$ cat src/rtl/alu_pkg.sv
// alu_pkg: datapath widths and index/data types shared by the register file and the function units
package alu_pkg;
    localparam int DATA_W   = 4;
    localparam int NUM_REGS = 4;
    localparam int ADDR_W   = $clog2(NUM_REGS);
    localparam int CNT_W    = $clog2(NUM_REGS + 1);
    typedef logic [ADDR_W-1:0] reg_idx_t;
    typedef logic [DATA_W-1:0] data_t;
endpackage

$ cat src/rtl/alu_scoreboard.sv
// alu_scoreboard: pending-write tracking, hazard detection and write-back error flag
//   in : clk, rst_n, iss_valid, iss_rs1, iss_rs2, iss_rd, wb_valid, wb_rd
//   out: iss_ready (no RAW/WAW hazard), pend_cnt (popcount of pending), wb_err (registered)
module alu_scoreboard #(
    parameter int NUM_REGS = alu_pkg::NUM_REGS,
    parameter int ADDR_W   = alu_pkg::ADDR_W,
    parameter int CNT_W    = $clog2(NUM_REGS + 1)
) (
    input  logic              clk,
    input  logic              rst_n,
    input  logic              iss_valid,
    input  logic [ADDR_W-1:0] iss_rs1,
    input  logic [ADDR_W-1:0] iss_rs2,
    input  logic [ADDR_W-1:0] iss_rd,
    input  logic              wb_valid,
    input  logic [ADDR_W-1:0] wb_rd,
    output logic              iss_ready,
    output logic [CNT_W-1:0]  pend_cnt,
    output logic              wb_err
);
    logic [NUM_REGS-1:0] pend_q, pend_d;
    logic [CNT_W-1:0]    cnt_q, cnt_d;
    logic                err_q, err_d;
    logic                haz_rs1, haz_rs2, haz_rd, fire, dec;

    // a write-back landing this cycle resolves the hazard on its index
    assign haz_rs1   = pend_q[iss_rs1] && !(wb_valid && wb_rd == iss_rs1);
    assign haz_rs2   = pend_q[iss_rs2] && !(wb_valid && wb_rd == iss_rs2);
    assign haz_rd    = pend_q[iss_rd]  && !(wb_valid && wb_rd == iss_rd);
    assign iss_ready = !(haz_rs1 || haz_rs2 || haz_rd);
    assign fire      = iss_valid && iss_ready;
    assign dec       = wb_valid && pend_q[wb_rd];

    // issue is applied after the write-back clear so it wins on a shared index;
    // a fire always targets a bit that is clear or being cleared, so +fire -dec stays exact
    always_comb begin
        pend_d = pend_q;
        if (wb_valid) pend_d[wb_rd] = 1'b0;
        if (fire) pend_d[iss_rd] = 1'b1;
        cnt_d = cnt_q + CNT_W'(fire) - CNT_W'(dec);
        err_d = wb_valid && !pend_q[wb_rd];
    end

    always_ff @(posedge clk or negedge rst_n) begin
        if (!rst_n) begin
            pend_q <= '0;
            cnt_q  <= '0;
            err_q  <= 1'b0;
        end else begin
            pend_q <= pend_d;
            cnt_q  <= cnt_d;
            err_q  <= err_d;
        end
    end

    assign pend_cnt = cnt_q;
    assign wb_err   = err_q;
endmodule

$ cat src/rtl/alu_regfile_wb.sv
// alu_regfile_wb: register file with write-back bypass and issue scoreboard
//   issue : iss_valid, iss_rs1, iss_rs2, iss_rd -> iss_ready, Rd1, Rd2 (bypassed operands)
//   wb    : wb_valid, wb_rd, wb_data (always accepted)
//   status: pend_cnt (pending writes), wb_err (previous write-back hit a non-pending register)
module alu_regfile_wb #(
    parameter int DATA_W   = alu_pkg::DATA_W,
    parameter int NUM_REGS = alu_pkg::NUM_REGS,
    parameter int ADDR_W   = alu_pkg::ADDR_W
) (
    input  logic                           clk,
    input  logic                           rst_n,
    input  logic                           iss_valid,
    input  logic [ADDR_W-1:0]              iss_rs1,
    input  logic [ADDR_W-1:0]              iss_rs2,
    input  logic [ADDR_W-1:0]              iss_rd,
    output logic                           iss_ready,
    output logic [DATA_W-1:0]              Rd1,
    output logic [DATA_W-1:0]              Rd2,
    input  logic                           wb_valid,
    input  logic [ADDR_W-1:0]              wb_rd,
    input  logic [DATA_W-1:0]              wb_data,
    output logic [$clog2(NUM_REGS+1)-1:0]  pend_cnt,
    output logic                           wb_err
);
    logic [DATA_W-1:0] regs_q [NUM_REGS];
    logic [DATA_W-1:0] regs_d [NUM_REGS];

    always_comb begin
        regs_d = regs_q;
        if (wb_valid) regs_d[wb_rd] = wb_data;
    end

    always_ff @(posedge clk or negedge rst_n) begin
        if (!rst_n) regs_q <= '{default: '0};
        else        regs_q <= regs_d;
    end

    assign Rd1 = (wb_valid && wb_rd == iss_rs1) ? wb_data : regs_q[iss_rs1];
    assign Rd2 = (wb_valid && wb_rd == iss_rs2) ? wb_data : regs_q[iss_rs2];

    alu_scoreboard #(.NUM_REGS(NUM_REGS), .ADDR_W(ADDR_W)) u_sb (
        .clk       (clk),
        .rst_n     (rst_n),
        .iss_valid (iss_valid),
        .iss_rs1   (iss_rs1),
        .iss_rs2   (iss_rs2),
        .iss_rd    (iss_rd),
        .wb_valid  (wb_valid),
        .wb_rd     (wb_rd),
        .iss_ready (iss_ready),
        .pend_cnt  (pend_cnt),
        .wb_err    (wb_err)
    );
endmodule
$ cat config.mk
export PLATFORM = ihp-sg13g2
export DESIGN_NAME = alu_regfile_wb
export DESIGN_NICKNAME = d
export VERILOG_FILES = /design/src/rtl/alu_pkg.sv /design/src/rtl/alu_scoreboard.sv /design/src/rtl/alu_regfile_wb.sv
export SDC_FILE = /design/constraint.sdc
export NUM_CORES = 1
export LEC_CHECK = 0
export ABC_AREA = 1
export BUFFER_PORTS_ARGS = -buffer_cell sg13g2_buf_2
export CORE_AREA = 22 22 99 102
export DETAILED_ROUTE_END_ITERATION = 16
export DIE_AREA = 0 0 121 124
export PLACE_DENSITY = 0.75
export SYNTH_ARGS = -nofsm -noshare
export SYNTH_HDL_FRONTEND = slang
export SYNTH_SLANG_ARGS = --single-unit
$ cat constraint.sdc
create_clock -name clk -period 1.1 [get_ports clk]
set_clock_uncertainty 0.2 [all_clocks]
set_input_delay 0.165 -clock clk [delete_from_list [all_inputs] [get_ports clk]]
set_output_delay 0.165 -clock clk [all_outputs]
set_load 0.01 [all_outputs]
==> flow_metrics.env, run 1 <==
export IMPL_status="finished with violations"
export IMPL_violations="setup timing"
export IMPL_crit_chain="inv_4 -> nor2_1 -> nor2_1 -> nand2_1 -> nand2_2 -> nand2_2 -> buf_2 -> nor2_2 -> buf_2"
export IMPL_nNetsFinal=328
export IMPL_drtIter0Drc=85
export IMPL_start_util_pct=50.1
export IMPL_multi_input_area_um2=1520
export IMPL_r2r_start="u_sb.pend_q[1]$_DFF_PN0_"
export IMPL_fill_cells=288
export IMPL_gp_congestion=0.484
export IMPL_critical_path_max_stage_delay_ps=210
export IMPL_wirelength_um=6920
export IMPL_drive_gt1_share_pct=32.9
export IMPL_h_tree_depth=2
export IMPL_seq_area_frac_synth_pct=40.4
export IMPL_hold_violations=0
export IMPL_tap_cells=0
export IMPL_syn_instance_count=223
export IMPL_worst_setup_path_start_kind="flip-flop"
export IMPL_dieArea_um2=15000
export IMPL_io_buffers=28
export IMPL_clock_fmax_mhz=753
export IMPL_setup_violations=16
export IMPL_worst_pin_slew_ps=149
export IMPL_synth_warnings=1
export IMPL_worstHoldPathType="input port to flip-flop"
export IMPL_fp_dieH_um=124
export IMPL_pre_cts_ws_ps=-337
export IMPL_root_buffer="buf_4"
export IMPL_cellLeakagePower_uw=0.144
export IMPL_drcViolationCount=0
export IMPL_track_usage_pct=6.36
export IMPL_clkTransAtPathRegs_ps=50
export IMPL_cts_sinks=24
export IMPL_dp_hpwl_um=4960
export IMPL_min_from="wb_data[0]"
export IMPL_ir_drop_mv=11.9
export IMPL_crit_start="u_sb.pend_q[3]$_DFF_PN0_"
export IMPL_insertion_delay_ps=200
export IMPL_powerDensity_nw_per_um2=692
export IMPL_antenna_found_initial=0
export IMPL_synthesis_nets=239
export IMPL_cp_required_ps=730
export IMPL_final_max_slew_viol_count=0
export IMPL_grt_ovfl_total=0
export IMPL_pin_count=29
export IMPL_fin_crit_ps=1330
export IMPL_syn_to_final_growth_pct=38.0
export IMPL_regArea_um2=1190
export IMPL_total_power_uw=2780
export IMPL_cp_slowest_cell="dfrbpq_2"
export IMPL_avgSynthCellArea_um2=13.0
export IMPL_rows=20
export IMPL_cts_inserted_buffers=5
export IMPL_setup_slack_ps=-228
export IMPL_grt_pass1_vias=1657
export IMPL_dr_pass1_iters=4
export IMPL_timing_final_crit_share_pct=121
export IMPL_worst_ep_arrival_time_ps=960
export IMPL_rsz0062_at_grt="true"
export IMPL_via_count=1738
export IMPL_clockBufferDepth=2
export IMPL_grt_max_degree=9
export IMPL_synth_cell_types=19
export IMPL_antenna_left=0
export IMPL_wl_per_cell_um=22.3
export IMPL_grt_pass1_wl_um=10600
export IMPL_die_x_um=121
export IMPL_crit_type="flip-flop to primary output"
export IMPL_crit_buf_inv=3
export IMPL_diodes=0
export IMPL_synth_area_um2=2910
export IMPL_maxCapViolations=0
export IMPL_cts_tree="done"
export IMPL_core_um2=5810
export IMPL_whs_ps=31.4
export IMPL_slew_headroom_pct=94.1
export IMPL_synth_seq_cells=24
export IMPL_drv_fanout=0
export IMPL_viasPerCell=5.61
export IMPL_crit_family="simple AND/OR/NAND/NOR gates"
export IMPL_worst_path_max_fanout=3
export IMPL_cp_end_kind="primary output"
[synth_stat cells]
master / number / area (um^2)
dfrbpq_1: 24 / 1180
nand3_1: 13 / 118
buf_4: 2 / 29.0
nand2_2: 5 / 54.4
buf_8: 1 / 23.6
inv_1: 24 / 131
a21oi_1: 11 / 99.8
xor2_1: 3 / 43.5
inv_2: 1 / 7.26
inv_4: 1 / 10.9
xnor2_1: 7 / 102
inv_8: 1 / 18.1
nand2_1: 45 / 327
o21ai_1: 53 / 481
nor3_2: 1 / 16.3
nor3_1: 4 / 36.3
buf_1: 6 / 43.5
buf_16: 1 / 45.4
nor2_1: 20 / 145
[logic make-up (layout without fill, tap and decap cells)]
group	Yosys count	after routing	share of synthesized area (%)
AO/OA/AOI/OAI	64	64	20.0
XOR/XNOR	10	10	4.99
buffers and inverters	37	124	10.6
flip-flops	24	24	40.4
AND/OR/NAND/NOR	88	88	24.0
[sequential cells by signal, indices dropped and copies added (netlist names)]
name and count:
regs_q 16, u_sb.wb_err 1, u_sb.pend_q 4, u_sb.pend_cnt 3
[through the flow]
step                      cell area (um^2)  util, %  TNS (ps)  cells
after floorplan                       2910        -      -645    223
after global placement                3430     59.0     -3720    289
after detailed placement              3430     59.0     -4370    289
after CTS                             3830     66.0     -1990    304
after global routing                  4010     69.1     -3190    310
final                                 4010     69.1     -2080    310
[final cells by class]
| cell class | instances | share of cell area, % |
|---|---|---|
| inverters | 27 | 5.38 |
| repair buffers | 92 | 25.3 |
| flip-flops and latches | 24 | 29.7 |
| multi-input cells | 162 | 37.8 |
| clock buffers | 5 | 1.81 |
[worst paths after layout]
kind                       cells past startpoint  slack [ps]                         end
min in group asynchronous                      2         360    u_sb.pend_q[3]$_DFF_PN0_
setup / recovery                               9        -230                   iss_ready
setup reg to reg                               8        -190  u_sb.pend_cnt[0]$_DFF_PN0_
hold reg to reg                                2         110      regs_q[12]$_DFFE_PN0P_
hold / removal                                 3          30      regs_q[12]$_DFFE_PN0P_
max in group asynchronous                      3         120  u_sb.pend_cnt[2]$_DFF_PN0_
[placed cells by master (no fill, tap or decap), types with 9 or more instances in the layout]
cell type,count
buf_1,41
dfrbpq_1,16
o21ai_1,53
nand2_1,43
nand3_1,13
inv_4,9
a21oi_2,9
buf_4,12
buf_2,33
inv_1,13
nor2_1,14
[layer usage]
layer	track usage, %	routed length (um)	vias to the layer above
Metal4	0.125	276	0
Metal3	8.80	2720	56
Metal2	17.5	3920	765
Metal5	0	0	-
Metal1	-	-	917
[power by group]
group	total, uW	internal, uW	switching (uW)
registers	1550	1450	105
clock network	369	168	201
logic	852	400	453
total	2780	2020	758
[what timing repair did]
action,4_1_cts,5_1_grt
endpoints found under the hold margin,3,0
gates resized for setup,46,33
cloned,0,0
pin swaps,9,24
setup buffers,9,7
endpoints found under the setup margin,16,16
hold buffers,1,0
[worst register-to-register path: stages (launching register included)]
cell and delay, ps:
dfrbpq_1 200, inv_2 60, o21ai_1 140, nor2_2 60, nor2_2 110, xnor2_1 130
buf_1 110, buf_1 80, xor2_1 90
Note: power is estimated with default switching activity, not from simulation.
==> run 2, diff against run 1 <==
--- a/config.mk
+++ b/config.mk
@@ -7,9 +7,9 @@
 export LEC_CHECK = 0
 export ABC_AREA = 1
 export BUFFER_PORTS_ARGS = -buffer_cell sg13g2_buf_2
-export CORE_AREA = 22 22 99 102
+export CORE_AREA = 24 24 101 104
 export DETAILED_ROUTE_END_ITERATION = 16
-export DIE_AREA = 0 0 121 124
+export DIE_AREA = 0 0 125 128
 export PLACE_DENSITY = 0.75
 export SYNTH_ARGS = -nofsm -noshare
 export SYNTH_HDL_FRONTEND = slang
==> run 2 against run 1 <==
  * The flow still finishes with violations (setup timing)
  * Largest cell class unchanged
  * Via count rose by 2.4%
  * Design area rose by 4.1%
  * Die area rose by 6.6%
  * Flip-flop and latch count did not move
==> flow_metrics.env, run 2 (synthesis results as in run 1) <==
export IMPL_r2r_start="u_sb.pend_q[2]$_DFF_PN0_"
export IMPL_place_area_um2=3490
export IMPL_ctsHoldBuffers=0
export IMPL_cp_end_kind="primary output"
export IMPL_multi_input_area_um2=1550
export IMPL_fin_setup_tns_ps=-2060
export IMPL_start_util_pct=50.1
export IMPL_critical_path_max_stage_delay_ps=210
export IMPL_crit_chain="buf_8 -> nor2_2 -> nor3_2 -> a21oi_2 -> nor2_2 -> buf_1 -> nor2_2 -> buf_2"
export IMPL_largest_register="regs_q"
export IMPL_r2r_setup_slack_ps=-180
export IMPL_grt_pass1_wl_um=10400
export IMPL_regArea_um2=1190
export IMPL_fin_crit_ps=1310
export IMPL_hold_violations=0
export IMPL_dieArea_um2=16000
export IMPL_nNetsFinal=330
export IMPL_setup_slack_ps=-213
export IMPL_crit_top_cell="nor2_2"
export IMPL_die_x_um=125
export IMPL_final_common_cell="o21ai_1"
export IMPL_insertion_delay_ps=190
export IMPL_gp_congestion=0.483
export IMPL_wl_per_cell_um=22.4
export IMPL_grt_ovfl_total=0
export IMPL_layout_common_cells="o21ai_1 (53), buf_1 (45), nand2_1 (39)"
export IMPL_whs_ps=7.84
export IMPL_final_max_slew_viol_count=0
export IMPL_power_net_switching_uw=761
export IMPL_viasPerCell=5.70
export IMPL_dp_hpwl_um=4860
export IMPL_cp_required_ps=730
export IMPL_core_um2=5810
export IMPL_cts_inserted_buffers=5
export IMPL_cellLeakagePower_uw=0.140
export IMPL_final_area_um2=4170
export IMPL_cts_sinks=24
export IMPL_pin_count=29
export IMPL_netSwitchingFraction_pct=26.8
export IMPL_clockBufferDepth=2
export IMPL_via_count=1779
export IMPL_drtIter0Drc=110
export IMPL_wirelength_um=7000
export IMPL_syn_to_final_growth_pct=43.6
export IMPL_fill_cells=264
export IMPL_tap_cells=0
export IMPL_drive_gt1_share_pct=35.9
export IMPL_grt_max_degree=9
export IMPL_h_tree_depth=2
export IMPL_status="finished with violations"
export IMPL_clkTransAtPathRegs_ps=40
export IMPL_worstHoldPathType="input port to asynchronous set/reset pin"
export IMPL_power_internal_uw=2070
export IMPL_rows=20
export IMPL_drv_fanout=0
export IMPL_drcViolationCount=0
export IMPL_seq_power_share_pct=55.2
export IMPL_track_usage_pct=5.77
export IMPL_cts_tree="done"
export IMPL_clock_fmax_mhz=761
export IMPL_worst_setup_path_start_kind="flip-flop"
export IMPL_r2r_end="u_sb.pend_cnt[2]$_DFF_PN0_"
export IMPL_diodes=0
export IMPL_antenna_left=0
export IMPL_rsz0062_at_grt="true"
export IMPL_slew_headroom_pct=94.0
export IMPL_cp_slowest_cell="dfrbpq_2"
export IMPL_violations="setup timing"
export IMPL_grt_pass1_vias=1673
export IMPL_worst_path_max_fanout=2
export IMPL_fp_dieH_um=128
export IMPL_powerDensity_nw_per_um2=679
export IMPL_pre_cts_ws_ps=-338
export IMPL_crit_type="flip-flop to primary output"
export IMPL_io_buffers=28
export IMPL_root_buffer="buf_4"
export IMPL_p_comb_share_pct=32.4
export IMPL_pwr_share_clk_pct=12.5
export IMPL_ir_drop_mv=9.99
export IMPL_largest_reg_flops=16
export IMPL_worst_pin_slew_ps=150
export IMPL_maxCapViolations=0
export IMPL_r2r_cells=11
export IMPL_setup_violations=16
export IMPL_dr_pass1_iters=4
export IMPL_timing_final_crit_share_pct=119
export IMPL_antenna_found_initial=0
export IMPL_worst_ep_arrival_time_ps=950
[run 2: cell count changes in the layout (fill, tap and decap cells not counted), sizes merged]
cell	before	now
buf	96	99
dlygate4sd3	1	0
[run 2: routing by layer]
| metal | share of wire, % | vias up | wire length [um] | global-route usage, % |
|---|---|---|---|---|
| Metal5 | 0.30 | - | 21 | 0 |
| Metal4 | 5.2 | 2 | 367 | 0 |
| Metal3 | 40 | 58 | 2790 | 8.38 |
| Metal2 | 55 | 796 | 3820 | 15.7 |
| Metal1 | - | 923 | - | - |
[run 2: timing repair]
action	in CTS	in global routing
endpoints found under the setup margin	16	16
resized for setup	57	32
pin swaps	14	30
setup buffers	11	6
[run 2: power groups by stage]
stage / sequential, uW / combinational, uW / clock (uW)
2_1_floorplan: 1530 / 401 / 0
5_1_grt: 1580 / 1010 / 392
3_3_place_gp: 1540 / 683 / 0
6_report: 1560 / 917 / 353
3_5_place_dp: 1540 / 697 / 0
4_1_cts: 1550 / 819 / 360
[run 2: critical path: cells and delay by family (launching register included)]
family          cells  cell delay [ps]
simple gates        4              250
compound gates      1               50
buf+inv             3              250
flops               1              210
[run 2: worst max path at each step]
stage / startpoint / endpoint / slack, ps / cells after the start
2_1_floorplan: wb_rd[1] / u_sb.pend_cnt[2]$_DFF_PN0_ / -160 / 11
5_1_grt: u_sb.pend_q[0]$_DFF_PN0_ / u_sb.pend_cnt[2]$_DFF_PN0_ / -290 / 10
6_report: u_sb.pend_q[1]$_DFF_PN0_ / iss_ready / -210 / 8
3_3_place_gp: wb_rd[0] / u_sb.pend_cnt[2]$_DFF_PN0_ / -320 / 9
3_5_place_dp: wb_rd[1] / u_sb.pend_cnt[2]$_DFF_PN0_ / -340 / 9
4_1_cts: u_sb.pend_q[0]$_DFF_PN0_ / iss_ready / -200 / 9
[run 2: stage by stage]
stage	util (%)	power, uW	std cells
2_1_floorplan	-	1930	223
3_3_place_gp	60.2	2220	292
3_5_place_dp	60.2	2240	292
4_1_cts	69.3	2730	308
5_1_grt	71.9	2980	312
6_report	71.9	2830	312
[run 2: layout make-up]
class | count | share of cell area, %
clock buffers | 5 | 1.74
inverters | 27 | 5.35
multi-input cells | 162 | 37.0
flip-flops and latches | 24 | 28.6
repair buffers | 94 | 27.3
==> run 3, diff against run 2 <==
--- a/config.mk
+++ b/config.mk
@@ -8,9 +8,11 @@
 export ABC_AREA = 1
 export BUFFER_PORTS_ARGS = -buffer_cell sg13g2_buf_2
 export CORE_AREA = 24 24 101 104
+export CTS_CLUSTER_DIAMETER = 50
 export DETAILED_ROUTE_END_ITERATION = 16
 export DIE_AREA = 0 0 125 128
 export PLACE_DENSITY = 0.75
+export SLEW_MARGIN = 25
 export SYNTH_ARGS = -nofsm -noshare
 export SYNTH_HDL_FRONTEND = slang
 export SYNTH_SLANG_ARGS = --single-unit
==> constraint.sdc (replaced) <==
create_clock -name clk -period 1.1 [get_ports clk]
set_clock_uncertainty 0.2 [all_clocks]
set_input_delay 0.055 -clock clk [delete_from_list [all_inputs] [get_ports clk]]
set_output_delay 0.055 -clock clk [all_outputs]
set_load 0.01 [all_outputs]
==> run 3 against run 2 <==
  * The run still ends with setup timing unresolved
  * Wire length shrank 1.7%
  * Utilization shrank 4.2 points
  * Highest routed layer is now Metal4
  * Clock power grew 14%
==> flow_metrics.env, run 3 (synthesis results as in run 1) <==
export IMPL_status="finished with violations"
export IMPL_violations="setup timing"
export IMPL_antenna_left=0
export IMPL_critical_path_max_stage_delay_ps=200
export IMPL_grt_pass1_vias=1668
export IMPL_insertion_delay_ps=190
export IMPL_maxCapViolations=0
export IMPL_fin_setup_tns_ps=-1410
export IMPL_clkTransAtPathRegs_ps=50
export IMPL_grt_max_degree=9
export IMPL_io_buffers=28
export IMPL_core_um2=5810
export IMPL_gp_congestion=0.476
export IMPL_worst_setup_path_start_kind="flip-flop"
export IMPL_crit_start="u_sb.pend_q[1]$_DFF_PN0_"
export IMPL_timing_final_crit_share_pct=119
export IMPL_dr_pass1_iters=4
export IMPL_cp_slowest_cell="dfrbpq_2"
export IMPL_min_from="wb_rd[0]"
export IMPL_hold_violations=0
export IMPL_final_area_um2=3930
export IMPL_fin_cells=314
export IMPL_start_util_pct=50.1
export IMPL_cellLeakagePower_uw=0.146
export IMPL_clock_fmax_mhz=764
export IMPL_die_x_um=125
export IMPL_dp_hpwl_um=4830
export IMPL_nNetsFinal=329
export IMPL_r2r_start="u_sb.pend_q[1]$_DFF_PN0_"
export IMPL_wirelength_um=6890
export IMPL_seq_power_share_pct=56.0
export IMPL_via_count=1806
export IMPL_h_tree_depth=2
export IMPL_wl_per_cell_um=21.9
export IMPL_syn_to_final_growth_pct=35.2
export IMPL_worst_path_max_fanout=4
export IMPL_top_layer_used="Metal4"
export IMPL_dieArea_um2=16000
export IMPL_drive_gt1_share_pct=30.6
export IMPL_worst_pin_slew_ps=142
export IMPL_layout_common_cells="o21ai_1 (53), nand2_1 (40), buf_1 (39)"
export IMPL_largest_register="regs_q"
export IMPL_grt_ovfl_total=0
export IMPL_cp_required_ps=960
export IMPL_cts_tree="done"
export IMPL_pwr_share_clk_pct=14.4
export IMPL_p_comb_share_pct=29.7
export IMPL_rsz0062_at_grt="true"
export IMPL_grt_pass1_wl_um=10300
export IMPL_slew_headroom_pct=94.3
export IMPL_pre_cts_ws_ps=-183
export IMPL_pin_count=29
export IMPL_metal2_length_um=3720
export IMPL_cts_sinks=24
export IMPL_fill_cells=286
export IMPL_drtIter0Drc=155
export IMPL_track_usage_pct=5.84
export IMPL_antenna_found_initial=0
export IMPL_setup_slack_ps=-208
export IMPL_cts_inserted_buffers=5
export IMPL_setup_violations=8
export IMPL_wl_metal3_um=2730
export IMPL_power_net_switching_uw=763
export IMPL_diodes=0
export IMPL_viasPerCell=5.75
export IMPL_crit_type="flip-flop to flip-flop"
export IMPL_worst_ep_arrival_time_ps=1170
export IMPL_clockBufferDepth=2
export IMPL_r2r_cells=10
export IMPL_worstHoldPathCells=5
export IMPL_fin_crit_ps=1310
export IMPL_rows=20
export IMPL_placed_cells=285
export IMPL_root_buffer="buf_4"
export IMPL_final_common_cell="o21ai_1"
export IMPL_powerDensity_nw_per_um2=710
export IMPL_ir_drop_mv=4.98
export IMPL_netSwitchingFraction_pct=27.3
export IMPL_drcViolationCount=0
export IMPL_crit_top_cell="nor2_2"
export IMPL_fp_dieH_um=128
export IMPL_power_internal_uw=2030
export IMPL_worstHoldPathType="input port to flip-flop"
export IMPL_place_area_um2=3380
export IMPL_drv_fanout=0
export IMPL_final_max_slew_viol_count=0
export IMPL_cp_end_kind="flip-flop"
export IMPL_crit_chain="buf_1 -> nor2_2 -> nor3_1 -> a21oi_1 -> nor2_2 -> nor3_2 -> buf_2 -> inv_4 -> buf_8 -> o21ai_1"
export IMPL_tap_cells=0
export IMPL_routed_wl_metal4_um=437
export IMPL_largest_reg_flops=16
[run 3: final cells by class]
type	count	area (um^2)	share of cell area [%]
Sequential cell	24	1190	30.2
Inverter	27	210	5.36
Clock buffer	8	94.3	2.40
Multi-Input combinational cell	162	1520	38.6
Timing Repair Buffer	93	918	23.4
[run 3: metal layers]
layer	global-route usage, %	up-vias
Metal1	-	928
Metal2	15.8	805
Metal3	8.40	73
Metal4	0.149	0
Metal5	0	-
[run 3: what timing repair did]
action                                  4_1_cts  5_1_grt
endpoints found under the hold margin        28        0
setup buffers                                10        6
hold buffers                                 12        0
endpoints found under the setup margin       16       17
gates resized for setup                      20       36
pin swaps                                     9       20
[run 3: power groups by stage]
stage               Combinational, uW  Sequential [uW]  Clock (uW)
floorplan                         403             1530           0
global placement                  671             1540           0
detailed placement                686             1550           0
CTS                               764             1550         407
global route                      912             1580         443
finish                            828             1560         401
[run 3: worst max-delay path, delay by kind of cell (launching register included)]
family	cells	cell delay, ps
AOI/OAI and AO/OA	2	190
buffers and inverters	4	290
DFF	1	200
and+or+nand+nor	4	280
[run 3: worst paths after layout]
kind	slack, ps	endpoint
worst max-delay path	-210	u_sb.pend_q[1]$_DFF_PN0_
worst min-delay path	60	u_sb.pend_q[3]$_DFF_PN0_
worst max register to register	-210	u_sb.pend_q[1]$_DFF_PN0_
worst min register to register	110	regs_q[12]$_DFFE_PN0P_
max in group asynchronous	200	u_sb.pend_cnt[1]$_DFF_PN0_
min in group asynchronous	280	regs_q[10]$_DFFE_PN0P_
[run 3: per-stage QoR]
step / power (uW) / util [%] / hold WS [ps]
2_1_floorplan: 1940 / - / -48.0
3_3_place_gp: 2220 / 58.2 / 80.1
3_5_place_dp: 2230 / 58.2 / 83.1
4_1_cts: 2720 / 65.4 / 59.8
5_1_grt: 2930 / 67.7 / 54.3
6_report: 2790 / 67.7 / 62.6
